$ cat src/rtl/mem_arbiter.sv
// rtl/mem_arbiter.sv - fetch/data memory arbiter with a fixed 4-cycle transaction and fetch anti-starvation
module mem_arbiter #(
    parameter int AW           = 10,
    parameter int DW           = 32,
    parameter int STARVE_LIMIT = 4
) (
    input  logic          clk,
    input  logic          rst_n,
    input  logic          if_req,
    input  logic [AW-1:0] if_addr,
    output logic          if_done,
    output logic [DW-1:0] if_rdata,
    input  logic          d_req,
    input  logic          d_we,
    input  logic [AW-1:0] d_addr,
    input  logic [DW-1:0] d_wdata,
    output logic          d_done,
    output logic [DW-1:0] d_rdata,
    input  logic          halt,
    output logic          if_stall,
    output logic          mem_en,
    output logic          mem_we,
    output logic [AW-1:0] mem_addr,
    output logic [DW-1:0] mem_wdata,
    input  logic [DW-1:0] mem_rdata
);

    typedef enum logic [1:0] {IDLE, ISSUE, WAIT, DONE} state_t;

    localparam int SW = $clog2(STARVE_LIMIT + 1);
    localparam logic [SW-1:0] LIMIT = SW'(STARVE_LIMIT);

    state_t        state_q, state_d;
    logic          own_f_q, own_f_d;
    logic          we_q, we_d;
    logic [AW-1:0] addr_q, addr_d;
    logic [DW-1:0] wdata_q, wdata_d;
    logic [SW-1:0] starve_q, starve_d;
    logic          mem_en_q, mem_en_d;
    logic          mem_we_q, mem_we_d;
    logic [AW-1:0] mem_addr_q, mem_addr_d;
    logic [DW-1:0] mem_wdata_q, mem_wdata_d;
    logic          if_done_q, if_done_d;
    logic          d_done_q, d_done_d;
    logic [DW-1:0] if_rdata_q, if_rdata_d;
    logic [DW-1:0] d_rdata_q, d_rdata_d;

    logic f_elig, grant_d, grant_f;

    // Data has priority except when fetch has lost STARVE_LIMIT times in a row.
    assign f_elig  = if_req & ~halt;
    assign grant_d = d_req & ~(f_elig & (starve_q == LIMIT));
    assign grant_f = f_elig & ~grant_d;

    always_comb begin
        state_d     = state_q;
        own_f_d     = own_f_q;
        we_d        = we_q;
        addr_d      = addr_q;
        wdata_d     = wdata_q;
        starve_d    = starve_q;
        mem_en_d    = mem_en_q;
        mem_we_d    = mem_we_q;
        mem_addr_d  = mem_addr_q;
        mem_wdata_d = mem_wdata_q;
        if_done_d   = 1'b0;
        d_done_d    = 1'b0;
        if_rdata_d  = if_rdata_q;
        d_rdata_d   = d_rdata_q;
        case (state_q)
            IDLE: begin
                if (grant_d) begin
                    own_f_d = 1'b0;
                    we_d    = d_we;
                    addr_d  = d_addr;
                    wdata_d = d_wdata;
                    state_d = ISSUE;
                end else if (grant_f) begin
                    own_f_d = 1'b1;
                    we_d    = 1'b0;
                    addr_d  = if_addr;
                    wdata_d = '0;
                    state_d = ISSUE;
                end
                if (!if_req || grant_f) begin
                    starve_d = '0;
                end else if (f_elig && grant_d && starve_q != LIMIT) begin
                    starve_d = starve_q + SW'(1);
                end
            end
            ISSUE: begin
                mem_en_d    = 1'b1;
                mem_we_d    = we_q;
                mem_addr_d  = addr_q;
                mem_wdata_d = wdata_q;
                state_d     = WAIT;
            end
            WAIT: begin
                mem_en_d = 1'b0;
                mem_we_d = 1'b0;
                state_d  = DONE;
            end
            DONE: begin
                if (own_f_q) begin
                    if_done_d  = 1'b1;
                    if_rdata_d = mem_rdata;
                end else begin
                    d_done_d  = 1'b1;
                    d_rdata_d = we_q ? '0 : mem_rdata;
                end
                state_d = IDLE;
            end
            default: state_d = IDLE;
        endcase
    end

    always_ff @(posedge clk or negedge rst_n) begin
        if (!rst_n) begin
            state_q     <= IDLE;
            own_f_q     <= 1'b0;
            we_q        <= 1'b0;
            addr_q      <= '0;
            wdata_q     <= '0;
            starve_q    <= '0;
            mem_en_q    <= 1'b0;
            mem_we_q    <= 1'b0;
            mem_addr_q  <= '0;
            mem_wdata_q <= '0;
            if_done_q   <= 1'b0;
            d_done_q    <= 1'b0;
            if_rdata_q  <= '0;
            d_rdata_q   <= '0;
        end else begin
            state_q     <= state_d;
            own_f_q     <= own_f_d;
            we_q        <= we_d;
            addr_q      <= addr_d;
            wdata_q     <= wdata_d;
            starve_q    <= starve_d;
            mem_en_q    <= mem_en_d;
            mem_we_q    <= mem_we_d;
            mem_addr_q  <= mem_addr_d;
            mem_wdata_q <= mem_wdata_d;
            if_done_q   <= if_done_d;
            d_done_q    <= d_done_d;
            if_rdata_q  <= if_rdata_d;
            d_rdata_q   <= d_rdata_d;
        end
    end

    assign if_done   = if_done_q;
    assign d_done    = d_done_q;
    assign if_rdata  = if_rdata_q;
    assign d_rdata   = d_rdata_q;
    assign mem_en    = mem_en_q;
    assign mem_we    = mem_we_q;
    assign mem_addr  = mem_addr_q;
    assign mem_wdata = mem_wdata_q;
    assign if_stall  = if_req & ~if_done_q;

endmodule

$ cat config.mk
export PLATFORM = ihp-sg13g2
export DESIGN_NAME = mem_arbiter
export DESIGN_NICKNAME = d
export VERILOG_FILES = /design/src/rtl/mem_arbiter.sv
export SDC_FILE = /design/constraint.sdc
export NUM_CORES = 1
export LEC_CHECK = 0
export BUFFER_PORTS_ARGS = -buffer_cell sg13g2_buf_4
export CAP_MARGIN = 20
export CORE_AREA = 35 35 212 215
export DETAILED_ROUTE_END_ITERATION = 10
export DIE_AREA = 0 0 247 250
export GPL_ROUTABILITY_DRIVEN = 1
export PLACE_DENSITY = 0.69
export SETUP_SLACK_MARGIN = 0.05
export SYNTH_ARGS = -nofsm -noshare
export SYNTH_HDL_FRONTEND = slang
export SYNTH_SLANG_ARGS = --single-unit
$ cat constraint.sdc
create_clock -name clk -period 1.1 [get_ports clk]
set_clock_uncertainty 0.05 [all_clocks]
set_input_delay 0.33 -clock clk [delete_from_list [all_inputs] [get_ports clk]]
set_output_delay 0.33 -clock clk [all_outputs]
set_load 0.01 [all_outputs]
After elaboration in Yosys (flattened, before gate mapping). Cells that the tools add are included.

Eq/ne operators: 6. Reduce and logical (&&, ||, !) cells: 12. Bitwise operators: 10. Multiplexer cells: 20. Add/subtract/negate cells: 1.

Operators by type and width (number): 32-bit two-way mux (3); 10-bit two-way mux (2); 1-bit two-way mux (8); 2-bit one-hot mux with 4 select lines (1); 2-bit AND reduction (4); 3-bit two-way mux (2); 3-bit inequality test (second input constant) (2); 2-bit nonzero test (3); 1-bit AND (5); 1-bit inverter (5); 2-bit equality test (second input constant) (2); 2-bit two-way mux (2); 1-bit one-hot mux with 2 select lines (2); 3-bit by 1-bit adder with 3-bit output (second input constant) (1); 3-bit equality test (second input constant) (1); 2-bit by 1-bit equality test with 1-bit output (second input constant) (1); 1-bit logical AND (2); 2-bit zero test (1); 1-bit zero test (1); 1-bit logical OR (1).

Output and inout bits: 111. Bits in registers: 159. Input bits: 90. Word-level logic and storage cells: 63.

Longest topological paths before layout. Gate-level depths: netlist of run 1.

Depth in word-level cells: 10. Gate-level depth with buffers: 7. Gate-level depth less buffers: 4.

Worst setup path after synthesis of run 1. OpenSTA, ideal clock, no wires.

Kind: input port to flip-flop. From: input port halt. To: register addr_q[0]. Stages on the path: 6. Arrival time: 0.921 ns. Library setup time: 0.127 ns. Path buffers: 2. Slack: 0.002 ns. Data required time: 0.923 ns. Cell sequence: buf_8 -> nor2b_2 -> and2_1 -> buf_4 -> mux2_1 -> a22oi_1.

Cells in the longest elaborated chain, start to end: 9.

Ends and longest elaborated chain: start: declaration (RTL line 19) `input logic halt,`; 1-bit inverter * (RTL line 51) `assign f_elig = if_req & ~halt;`; 1-bit AND * (RTL line 51); 1-bit AND (RTL line 52) `assign grant_d = d_req & ~(f_elig & (starve_q == LIMIT));`; 1-bit inverter (RTL line 52); 1-bit AND (RTL line 52); 1-bit inverter (RTL line 53) `assign grant_f = f_elig & ~grant_d;`; 1-bit AND (RTL line 53); 2-bit nonzero test (no source line); 2-bit AND reduction (no source line); end signal: assignment (RTL line 137) `addr_q <= addr_d;`; end: declaration (RTL line 36) `logic [AW-1:0] addr_q, addr_d;`.

Every way passes the cells marked *; elsewhere a longest branch is shown, timed or not. A chain may end at the register's enable or synchronous reset.

Worst setup path in the final report of run 1.
From: input port if_req. To: output port if_stall.

Cells in the longest elaborated chain, start to end: 1.

Ends and longest elaborated chain: start: declaration (RTL line 9) `input logic if_req,`; 1-bit AND (RTL line 159) `assign if_stall = if_req & ~if_done_q;`; end: declaration (RTL line 20) `output logic if_stall,`.

Every way passes these cells.

==> out/metrics.csv, run 1 <==
metric,value,unit
Register Area,7990,um^2
# fillers,1380,
routed vias/inst,5.49,
GRT Total Usage,6.48,%
core area,30700,um^2
routed length on Metal3,13400,um
Placement Rows,46,
gr ovfl total,0,
GP Congestion,0.557,
Clock Latency Late Sink,0.37,ns
num ports,201,
synthesis-stage register bit count,159,
cell area after layout,19600,um^2
crit path DAT,0.70,ns
Worst Reg-to-Reg Cells,6,
worst-path cell chain,"buf_4, buf_1, inv_1, nor2_2, buf_8",
vias,5479,
Hold Path Class,in -> reg,
CTS HTree Levels,5,
area of the multi-input gates,3780,um^2
yosys warns,1,
share of post-route cells with drive strength above 1,43.0,%
dpl ws,-0.109,ns
Area contributors post-synth,"dfrbpq_1 63%, mux2_1 12%, o21ai_1 5.9%",
cts bufs inserted,49,
hold depth,3,
clock sink count,159,
"Max FO, Critical Path",3,
end of the worst hold path,wdata_q[3],
Leakage,934,nW
CP max stage delay,0.09,ns
Hold Startpoint,d_wdata[3],
die width,247,um
Placement Cell Area,16100,um^2
Die ar.,61800,um^2
Max Freq,925,MHz
max-fanout violation count,1,
detailed-route wire length per cell,32.2,um
TNS Setup,0,ns
Well Taps,0,
Post-Syn Instances,597,
count of different cell masters after synthesis,27,
Mapped Area,12400,um^2
DRC Markers,0,
largest net degree at the start of global routing,17,
Final Hold Fails,0,
vias in the first global route,5681,
Ant. Diodes,0,
fin crit share,98.3,%
RSZ-0062 raised after global routing,true,
drt pass-1 iters,4,
post-synthesis net count,687,
Metal4 WL,329,um
detailed placer's ending HPWL,24500,um
reg2reg end,d_rdata[6],
fin crit period,1.08,ns
highest routed metal layer,Metal4,
Total Wirelength,32200,um
R2R Setup Slk,0.08,ns
"Core Util, Final",63.7,%
Die H,250,um
CP top delay family,buffers and inverters,
WP buf/inv,4,
final worst slack,0.0184,ns
Worst Setup End Kind,primary output,
clock root cell,buf_8,
P per Cell Area,1480,nW/um^2
CTS Buffer Depth,3,
failing checks,max-fanout violations,
1st-iter DRT viols,262,
IO Port Bufs,200,
Nets,1089,
VDD IR max,23.4,mV
"Avg Cell Area, Syn",20.7,um^2
Final Max Tran Viols,0,
relative slew slack,90.9,%
WP data required,0.72,ns
Yosys top cell area share,62.9,%
WS Path Type,in -> out,
initial core utilization,40.3,%
max cap viols,0,
CTS tree,done,
antenna-violating nets left,0,
Yosys top cell by area,dfrbpq_1,
status,finished with violations,
Worst-Margin Slew,0.228,ns
type of origin of the critical path,primary input,
Area Growth Syn to Fin,58.2,%
Worst path slowest cell,buf_1,
Metal2 WL,18400,um
Worst-path clk slew,0.03,ns
initial antenna violation count,0,
worst reg2reg startpoint,state_q[0],
post-route total power,28.9,mW
sequential element share of the synthesized area,62.9,%
first-pass GRT wire length,44500,um
# setup viols final,0,
state kept, by name (all words and copies together), names as in the netlist:
| signal | cells |
|---|---|
| d_rdata | 32 |
| if_rdata | 32 |
| mem_wdata | 32 |
| wdata_q | 32 |
| addr_q | 10 |
| mem_addr | 10 |
| starve_q | 3 |
| state_q | 2 |
| d_done | 1 |
| if_done | 1 |
| mem_en | 1 |
| mem_we | 1 |
| own_f_q | 1 |
| we_q | 1 |
worst max path at each step:
stage               startpoint  cells after the start  slack [ns]           to
floorplan                 halt                      6        0.04    addr_q[2]
global placement        if_req                      8       -0.08  wdata_q[21]
detailed placement      if_req                      8       -0.11   wdata_q[4]
CTS                    if_done                      2       0.005     if_stall
global route           if_done                      2       -0.02     if_stall
finish                  if_req                      5        0.02     if_stall
area by class of cell:
type,instances,area share [%]
timing repair buffer,394,30.7
multi-input combinational,344,19.3
clock inverter,1,0.0278
inverter,51,1.42
sequential,159,40.8
clock buffer,49,7.69
power by group:
group,internal [mW],total [mW],switching (mW)
logic,6.35,9.67,3.32
clock network,4.31,6.22,1.91
registers,11.8,13.0,1.23
total,22.4,28.9,6.46
layout by cell type (no fill, tap or decap), drive strengths merged, types with 4 or more instances in the layout:
cell type / netlist / final
mux2: 85 / 85
inv: 51 / 52
nor2: 14 / 14
a22oi: 13 / 13
nand2: 88 / 88
o21ai: 80 / 80
nand2b: 43 / 43
a21oi: 4 / 4
buf: 43 / 443
dfrbpq: 159 / 159
metrics by stage:
stage	hold WS, ns	cells
4_1_cts	0.0613	923
2_1_floorplan	0.213	597
5_1_grt	0.0524	998
3_5_place_dp	0.227	858
3_3_place_gp	0.221	857
6_report	0.0837	998
synthesized netlist by cell type:
cell type,number
mux2_1,85
a21oi_1,4
o21ai_1,80
nor2b_1,1
or2_1,1
a21o_1,2
nand2_1,87
inv_1,51
dfrbpq_1,159
or4_1,1
buf_8,5
nand4_1,1
nor3_1,2
xor2_1,2
nand2_2,1
nand2b_1,43
buf_4,3
nor2b_2,2
and2_1,1
buf_2,24
nand3_1,3
and2_2,1
buf_1,9
nor2_2,1
a22oi_1,13
buf_16,2
nor2_1,13
worst reg2reg max path: stages (launching register included):
cell and delay [ns]:
dfrbpq_2 0.22, buf_8 0.09, nand3_1 0.11, buf_8 0.12
buf_4 0.10, buf_2 0.09, o21ai_1 0.11
routing by layer:
layer,GRT usage [%],up-vias
Metal3,10.2,68
Metal5,0,-
Metal2,16.3,2516
Metal4,0,0
Metal1,-,2895
cells by family after synthesis:
| group | Yosys count | share of synthesized area (%) |
|---|---|---|
| flops | 159 | 62.9 |
| buf+inv | 94 | 6.57 |
| simple gates | 158 | 10.3 |
| mux | 85 | 12.5 |
| xor+xnor | 2 | 0.235 |
| compound gates | 99 | 7.50 |
what timing repair did:
item | in CTS | in global routing
setup endpoints to repair | 127 | 186
hold buffers | 0 | 0
pin swaps | 1 | 8
hold endpoints to repair | 0 | 0
setup buffers | 15 | 77
gates resized for setup | 186 | 52
No activity file was read; power rests on OpenSTA's default activity.
==> run 2, diff against run 1 <==
PLACE_DENSITY = unset   (was 0.69)
PLACE_DENSITY_LB_ADDON = 0.08   (was unset)
RECOVER_POWER = 50   (was unset)
==> run 2 against run 1 <==
  * The run still ends with max-fanout violations unresolved
  * Sequential share of layout area rose by 0.59 points
  * Hold slack got worse by 0.0018 ns
  * Sequential power barely moved
  * Critical path depth fell by 3
  * Largest cell class unchanged
==> out/metrics.csv, run 2 (same netlist as run 1, synthesis figures left out) <==
metric,value,unit,change
GRT Total Usage,6.49,%,+0.012 points
1st-iter DRT viols,184,,-30%
Well Taps,0,,unchanged
dpl ws,-0.139,ns,-0.0301 ns
fin crit share,98.2,%,about the same
CP max stage delay,0.18,ns,+0.09 ns
DRC Markers,0,,unchanged
fin crit period,1.08,ns,-0.000949 ns
Ant. Diodes,0,,unchanged
die width,247,um,unchanged
P per Cell Area,1480,nW/um^2,+0.28%
Final Hold Fails,0,,unchanged
type of origin of the critical path,flop,,
CTS Buffer Depth,3,,unchanged
drt pass-1 iters,4,,unchanged
cts bufs inserted,49,,unchanged
crit path DAT,0.70,ns,about the same
# setup viols final,0,,unchanged
Max Freq,925,MHz,about the same
clock root cell,buf_8,,
routed vias/inst,5.44,,-1.0%
Worst-Margin Slew,0.321,ns,+0.0926 ns
Worst Reg-to-Reg Cells,4,,-2
Placement Rows,46,,unchanged
detailed placer's ending HPWL,24400,um,about the same
gr ovfl total,0,,unchanged
status,finished with violations,,
placed cells,856,,-0.23%
largest net degree at the start of global routing,17,,unchanged
reg2reg end,mem_wdata[22],,
core area,30700,um^2,unchanged
antenna-violating nets left,0,,unchanged
hold depth,3,,unchanged
Nets,1086,,-0.28%
post-route total power,28.6,mW,-1.1%
Worst-path clk slew,0.02,ns,about the same
Hold Startpoint,d_wdata[31],,
VDD IR max,17.9,mV,-24%
"most common cell after layout, fill and taps aside",buf_1,,
RSZ-0062 raised after global routing,true,,
"non-filler cells, final",995,,-0.30%
worst reg2reg startpoint,state_q[1],,
WHS,0.0820,ns,-0.00175 ns
R2R Setup Slk,0.06,ns,-0.02 ns
clock sink count,159,,unchanged
failing checks,max-fanout violations,,
Final Max Tran Viols,0,,unchanged
worst-path cell chain,"nor2_2, buf_4",,
Die H,250,um,unchanged
TNS Setup,0,ns,unchanged
max-fanout violation count,1,,unchanged
relative slew slack,87.2,%,-3.7 points
"Max FO, Critical Path",2,,-1
CTS HTree Levels,5,,unchanged
Area Growth Syn to Fin,55.9,%,
WP data required,0.72,ns,about the same
num ports,201,,unchanged
vias in the first global route,5739,,+1.0%
IO Port Bufs,200,,unchanged
Placement Cell Area,16000,um^2,-0.96%
Worst Setup End Kind,primary output,,
cell area after layout,19300,um^2,-1.4%
Hold Path Class,in -> reg,,
CTS tree,done,,
"Core Util, Final",62.8,%,-0.90 points
max cap viols,0,,unchanged
Worst path slowest cell,dfrbpq_2,,
initial core utilization,40.3,%,unchanged
end of the worst hold path,wdata_q[31],,
Die ar.,61800,um^2,unchanged
GP Congestion,0.580,,+4.2%
final worst slack,0.0194,ns,+0.000949 ns
detailed-route wire length per cell,31.4,um,-2.7%
vias,5408,,-1.3%
Leakage,923,nW,-1.1%
share of post-route cells with drive strength above 1,40.8,%,-2.2 points
Setup crit start,if_done,,
WS Path Type,reg -> out,,
Clock Latency Late Sink,0.37,ns,about the same
initial antenna violation count,0,,unchanged
most frequent cells in the layout,"153 x buf_1, 151 x buf_8, 110 x dfrbpq_2",,
Total Wirelength,31200,um,-3.0%
first-pass GRT wire length,44400,um,-0.39%
==> run 2: cell type report <==
class	count	area (um^2)
fillers	1492	11400
multi-input cells	344	3780
clock buffers	49	1500
flip-flops and latches	159	7990
repair buffers	391	5730
inverters	51	279
clock inverters	1	5.44
==> run 2: how the worst max path moves through the flow <==
| stage | endpoint | cells past startpoint |
|---|---|---|
| after detailed placement | addr_q[9] | 7 |
| after global routing | if_stall | 2 |
| after CTS | if_stall | 2 |
| final | if_stall | 2 |
| after floorplan | addr_q[2] | 6 |
| after global placement | addr_q[9] | 7 |
==> run 2: repair_timing <==
item                                    in CTS  in global routing
endpoints found under the setup margin     181                206
gates resized for setup                    215                 23
pin swaps                                    2                  7
setup buffers                               48                 42
hold buffers                                 0                  0
==> run 2: worst max-delay path, delay by kind of cell, from the launching register on <==
family	cells	cell delay, ns
simple gates	1	0.05
buf+inv	1	0.10
flops	1	0.18
==> run 2: where the power goes <==
group | internal, mW | switching, mW
registers | 11.8 | 1.20
logic | 6.21 | 3.18
clock network | 4.31 | 1.90
total | 22.3 | 6.27
==> run 2: layer usage <==
layer	GRT usage [%]	up-vias	routed length, um
Metal1	-	2897	-
Metal2	15.3	2477	16600
Metal5	0	-	0
Metal3	11.1	34	14400
Metal4	0	0	212
==> run 3, diff against run 2 <==
--- a/constraint.sdc
+++ b/constraint.sdc
@@ -4,2 +4,2 @@
 set_output_delay 0.33 -clock clk [all_outputs]
-set_load 0.01 [all_outputs]
+set_load 0.005 [all_outputs]
==> run 3 against run 2 <==
  * The flow still finishes with violations (max-fanout violations)
  * Die area is the same
  * Clock power about the same
  * Sequential share of layout area shrank 0.16 points
  * Hold slack worse by 0.00051 ns
  * Sequential power barely moved
==> out/metrics.csv, run 3 (same netlist as run 1, synthesis figures left out) <==
metric,value,unit,change
vias in the first global route,5803,,+1.1%
Well Taps,0,,unchanged
Area Growth Syn to Fin,56.5,%,
clock root cell,buf_8,,
Setup crit start,if_done,,
fin crit share,97.8,%,-0.45 points
Final Max Tran Viols,0,,unchanged
VDD IR max,17.8,mV,-0.48%
Max Freq,930,MHz,+0.46%
Metal2 Track Usage GR,15.1,%,-0.15 points
crit path DAT,0.70,ns,about the same
routed vias/inst,5.41,,-0.38%
Worst-path clk slew,0.02,ns,about the same
drt pass-1 iters,4,,unchanged
cts bufs inserted,49,,unchanged
vias,5447,,+0.72%
reg2reg end,mem_wdata[22],,
Worst Setup End Kind,primary output,,
Critical path destination,if_stall,,
1st-iter DRT viols,179,,-2.7%
Placement Rows,46,,unchanged
initial core utilization,40.3,%,unchanged
placed cells,856,,unchanged
"non-filler cells, final",1006,,+1.1%
fin crit period,1.08,ns,-0.00496 ns
largest net degree at the start of global routing,17,,unchanged
initial antenna violation count,0,,unchanged
most frequent cells in the layout,"163 x buf_1, 151 x buf_8, 110 x dfrbpq_2",,
cell area after layout,19400,um^2,+0.39%
clock sink count,159,,unchanged
"most common cell after layout, fill and taps aside",buf_1,,
Total Wirelength,31400,um,+0.56%
Metal2 WL,16600,um,-0.26%
first-pass GRT wire length,44200,um,-0.29%
Final Hold Fails,0,,unchanged
Hold Path Class,in -> reg,,
R2R Setup Slk,0.06,ns,about the same
Nets,1097,,+1.0%
WS Path Type,reg -> out,,
type of origin of the critical path,flop,,
max cap viols,0,,unchanged
core area,30700,um^2,unchanged
P per Cell Area,1460,nW/um^2,-1.4%
failing checks,max-fanout violations,,
Worst Reg-to-Reg Cells,4,,unchanged
GRT Total Usage,6.46,%,-0.031 points
worst reg2reg startpoint,state_q[1],,
CTS HTree Levels,5,,unchanged
CTS Buffer Depth,3,,unchanged
relative slew slack,87.8,%,+0.59 points
WP data required,0.72,ns,about the same
GP Congestion,0.580,,unchanged
Clock Latency Late Sink,0.37,ns,about the same
Hold Startpoint,d_wdata[31],,
routed length on Metal3,14500,um,+0.73%
Worst-Margin Slew,0.306,ns,-0.0148 ns
# setup viols final,0,,unchanged
max-fanout violation count,1,,unchanged
detailed-route wire length per cell,31.2,um,-0.54%
num ports,201,,unchanged
# fillers,1484,,-0.54%
detailed placer's ending HPWL,24400,um,unchanged
Metal4 WL,326,um,+54%
IO Port Bufs,200,,unchanged
Die H,250,um,unchanged
Die ar.,61800,um^2,unchanged
"Max FO, Critical Path",2,,unchanged
Ant. Diodes,0,,unchanged
grt Metal3 use,11.1,%,about the same
Placement Cell Area,16000,um^2,unchanged
hold_buf cts,0,,unchanged
share of post-route cells with drive strength above 1,40.5,%,-0.35 points
status,finished with violations,,
DRC Markers,0,,unchanged
antenna-violating nets left,0,,unchanged
gr ovfl total,0,,unchanged
RSZ-0062 raised after global routing,true,,
Leakage,921,nW,-0.22%
Top Usage Layer GRT,Metal2,,
die width,247,um,unchanged
GR Util Metal4,0,%,unchanged
CTS tree,done,,
==> run 3: what timing repair did <==
action	CTS	global route
hold endpoints to repair	0	0
setup buffers	62	39
endpoints found under the setup margin	177	205
pin swaps	2	7
resized for setup	191	47
==> run 3: power by group <==
group,switching (mW),internal (mW)
sequential,1.19,11.8
clock,1.90,4.31
combinational,2.87,6.24
==> run 3: critical path, stage by stage, from the launching register on <==
cell	delay, ns
dfrbpq_2	0.19
nor2_2	0.05
buf_4	0.09
==> run 3: how the worst min path moves through the flow <==
stage / depth (start not counted) / slack [ns] / end
6_report: 3 / 0.08 / wdata_q[31]
5_1_grt: 3 / 0.05 / wdata_q[4]
4_1_cts: 3 / 0.06 / d_rdata[28]
3_5_place_dp: 2 / 0.23 / wdata_q[15]
3_3_place_gp: 2 / 0.22 / wdata_q[5]
2_1_floorplan: 2 / 0.21 / wdata_q[10]
==> run 3: layer usage <==
layer | vias up | part of all wire, %
Metal1 | 2915 | -
Metal2 | 2495 | 53
Metal3 | 37 | 46
Metal4 | 0 | 1.0
Metal5 | - | 0
==> run 3: layout make-up <==
cell class	instances	area (um^2)	share of cell area, %
inverter	51	279	1.44
multi-input combinational	344	3780	19.5
clock buffer	49	1500	7.77
sequential	159	7990	41.2
clock inverter	1	5.44	0.0281
timing repair buffer	402	5810	30.0
==> run 3: per-stage QoR <==
| step | util [%] | total power [mW] | setup TNS [ns] | worst slack, ns | hold slack (ns) |
|---|---|---|---|---|---|
| floorplan | - | 15.4 | 0 | 0.0437 | 0.213 |
| global route | 63.1 | 29.6 | -0.0827 | -0.0233 | 0.0531 |
| CTS | 61.6 | 27.8 | 0 | 0.00155 | 0.0564 |
| global placement | 51.9 | 19.2 | -2.42 | -0.102 | 0.222 |
| finish | 63.1 | 28.3 | 0 | 0.0243 | 0.0815 |
| detailed placement | 51.9 | 19.3 | -3.28 | -0.139 | 0.227 |
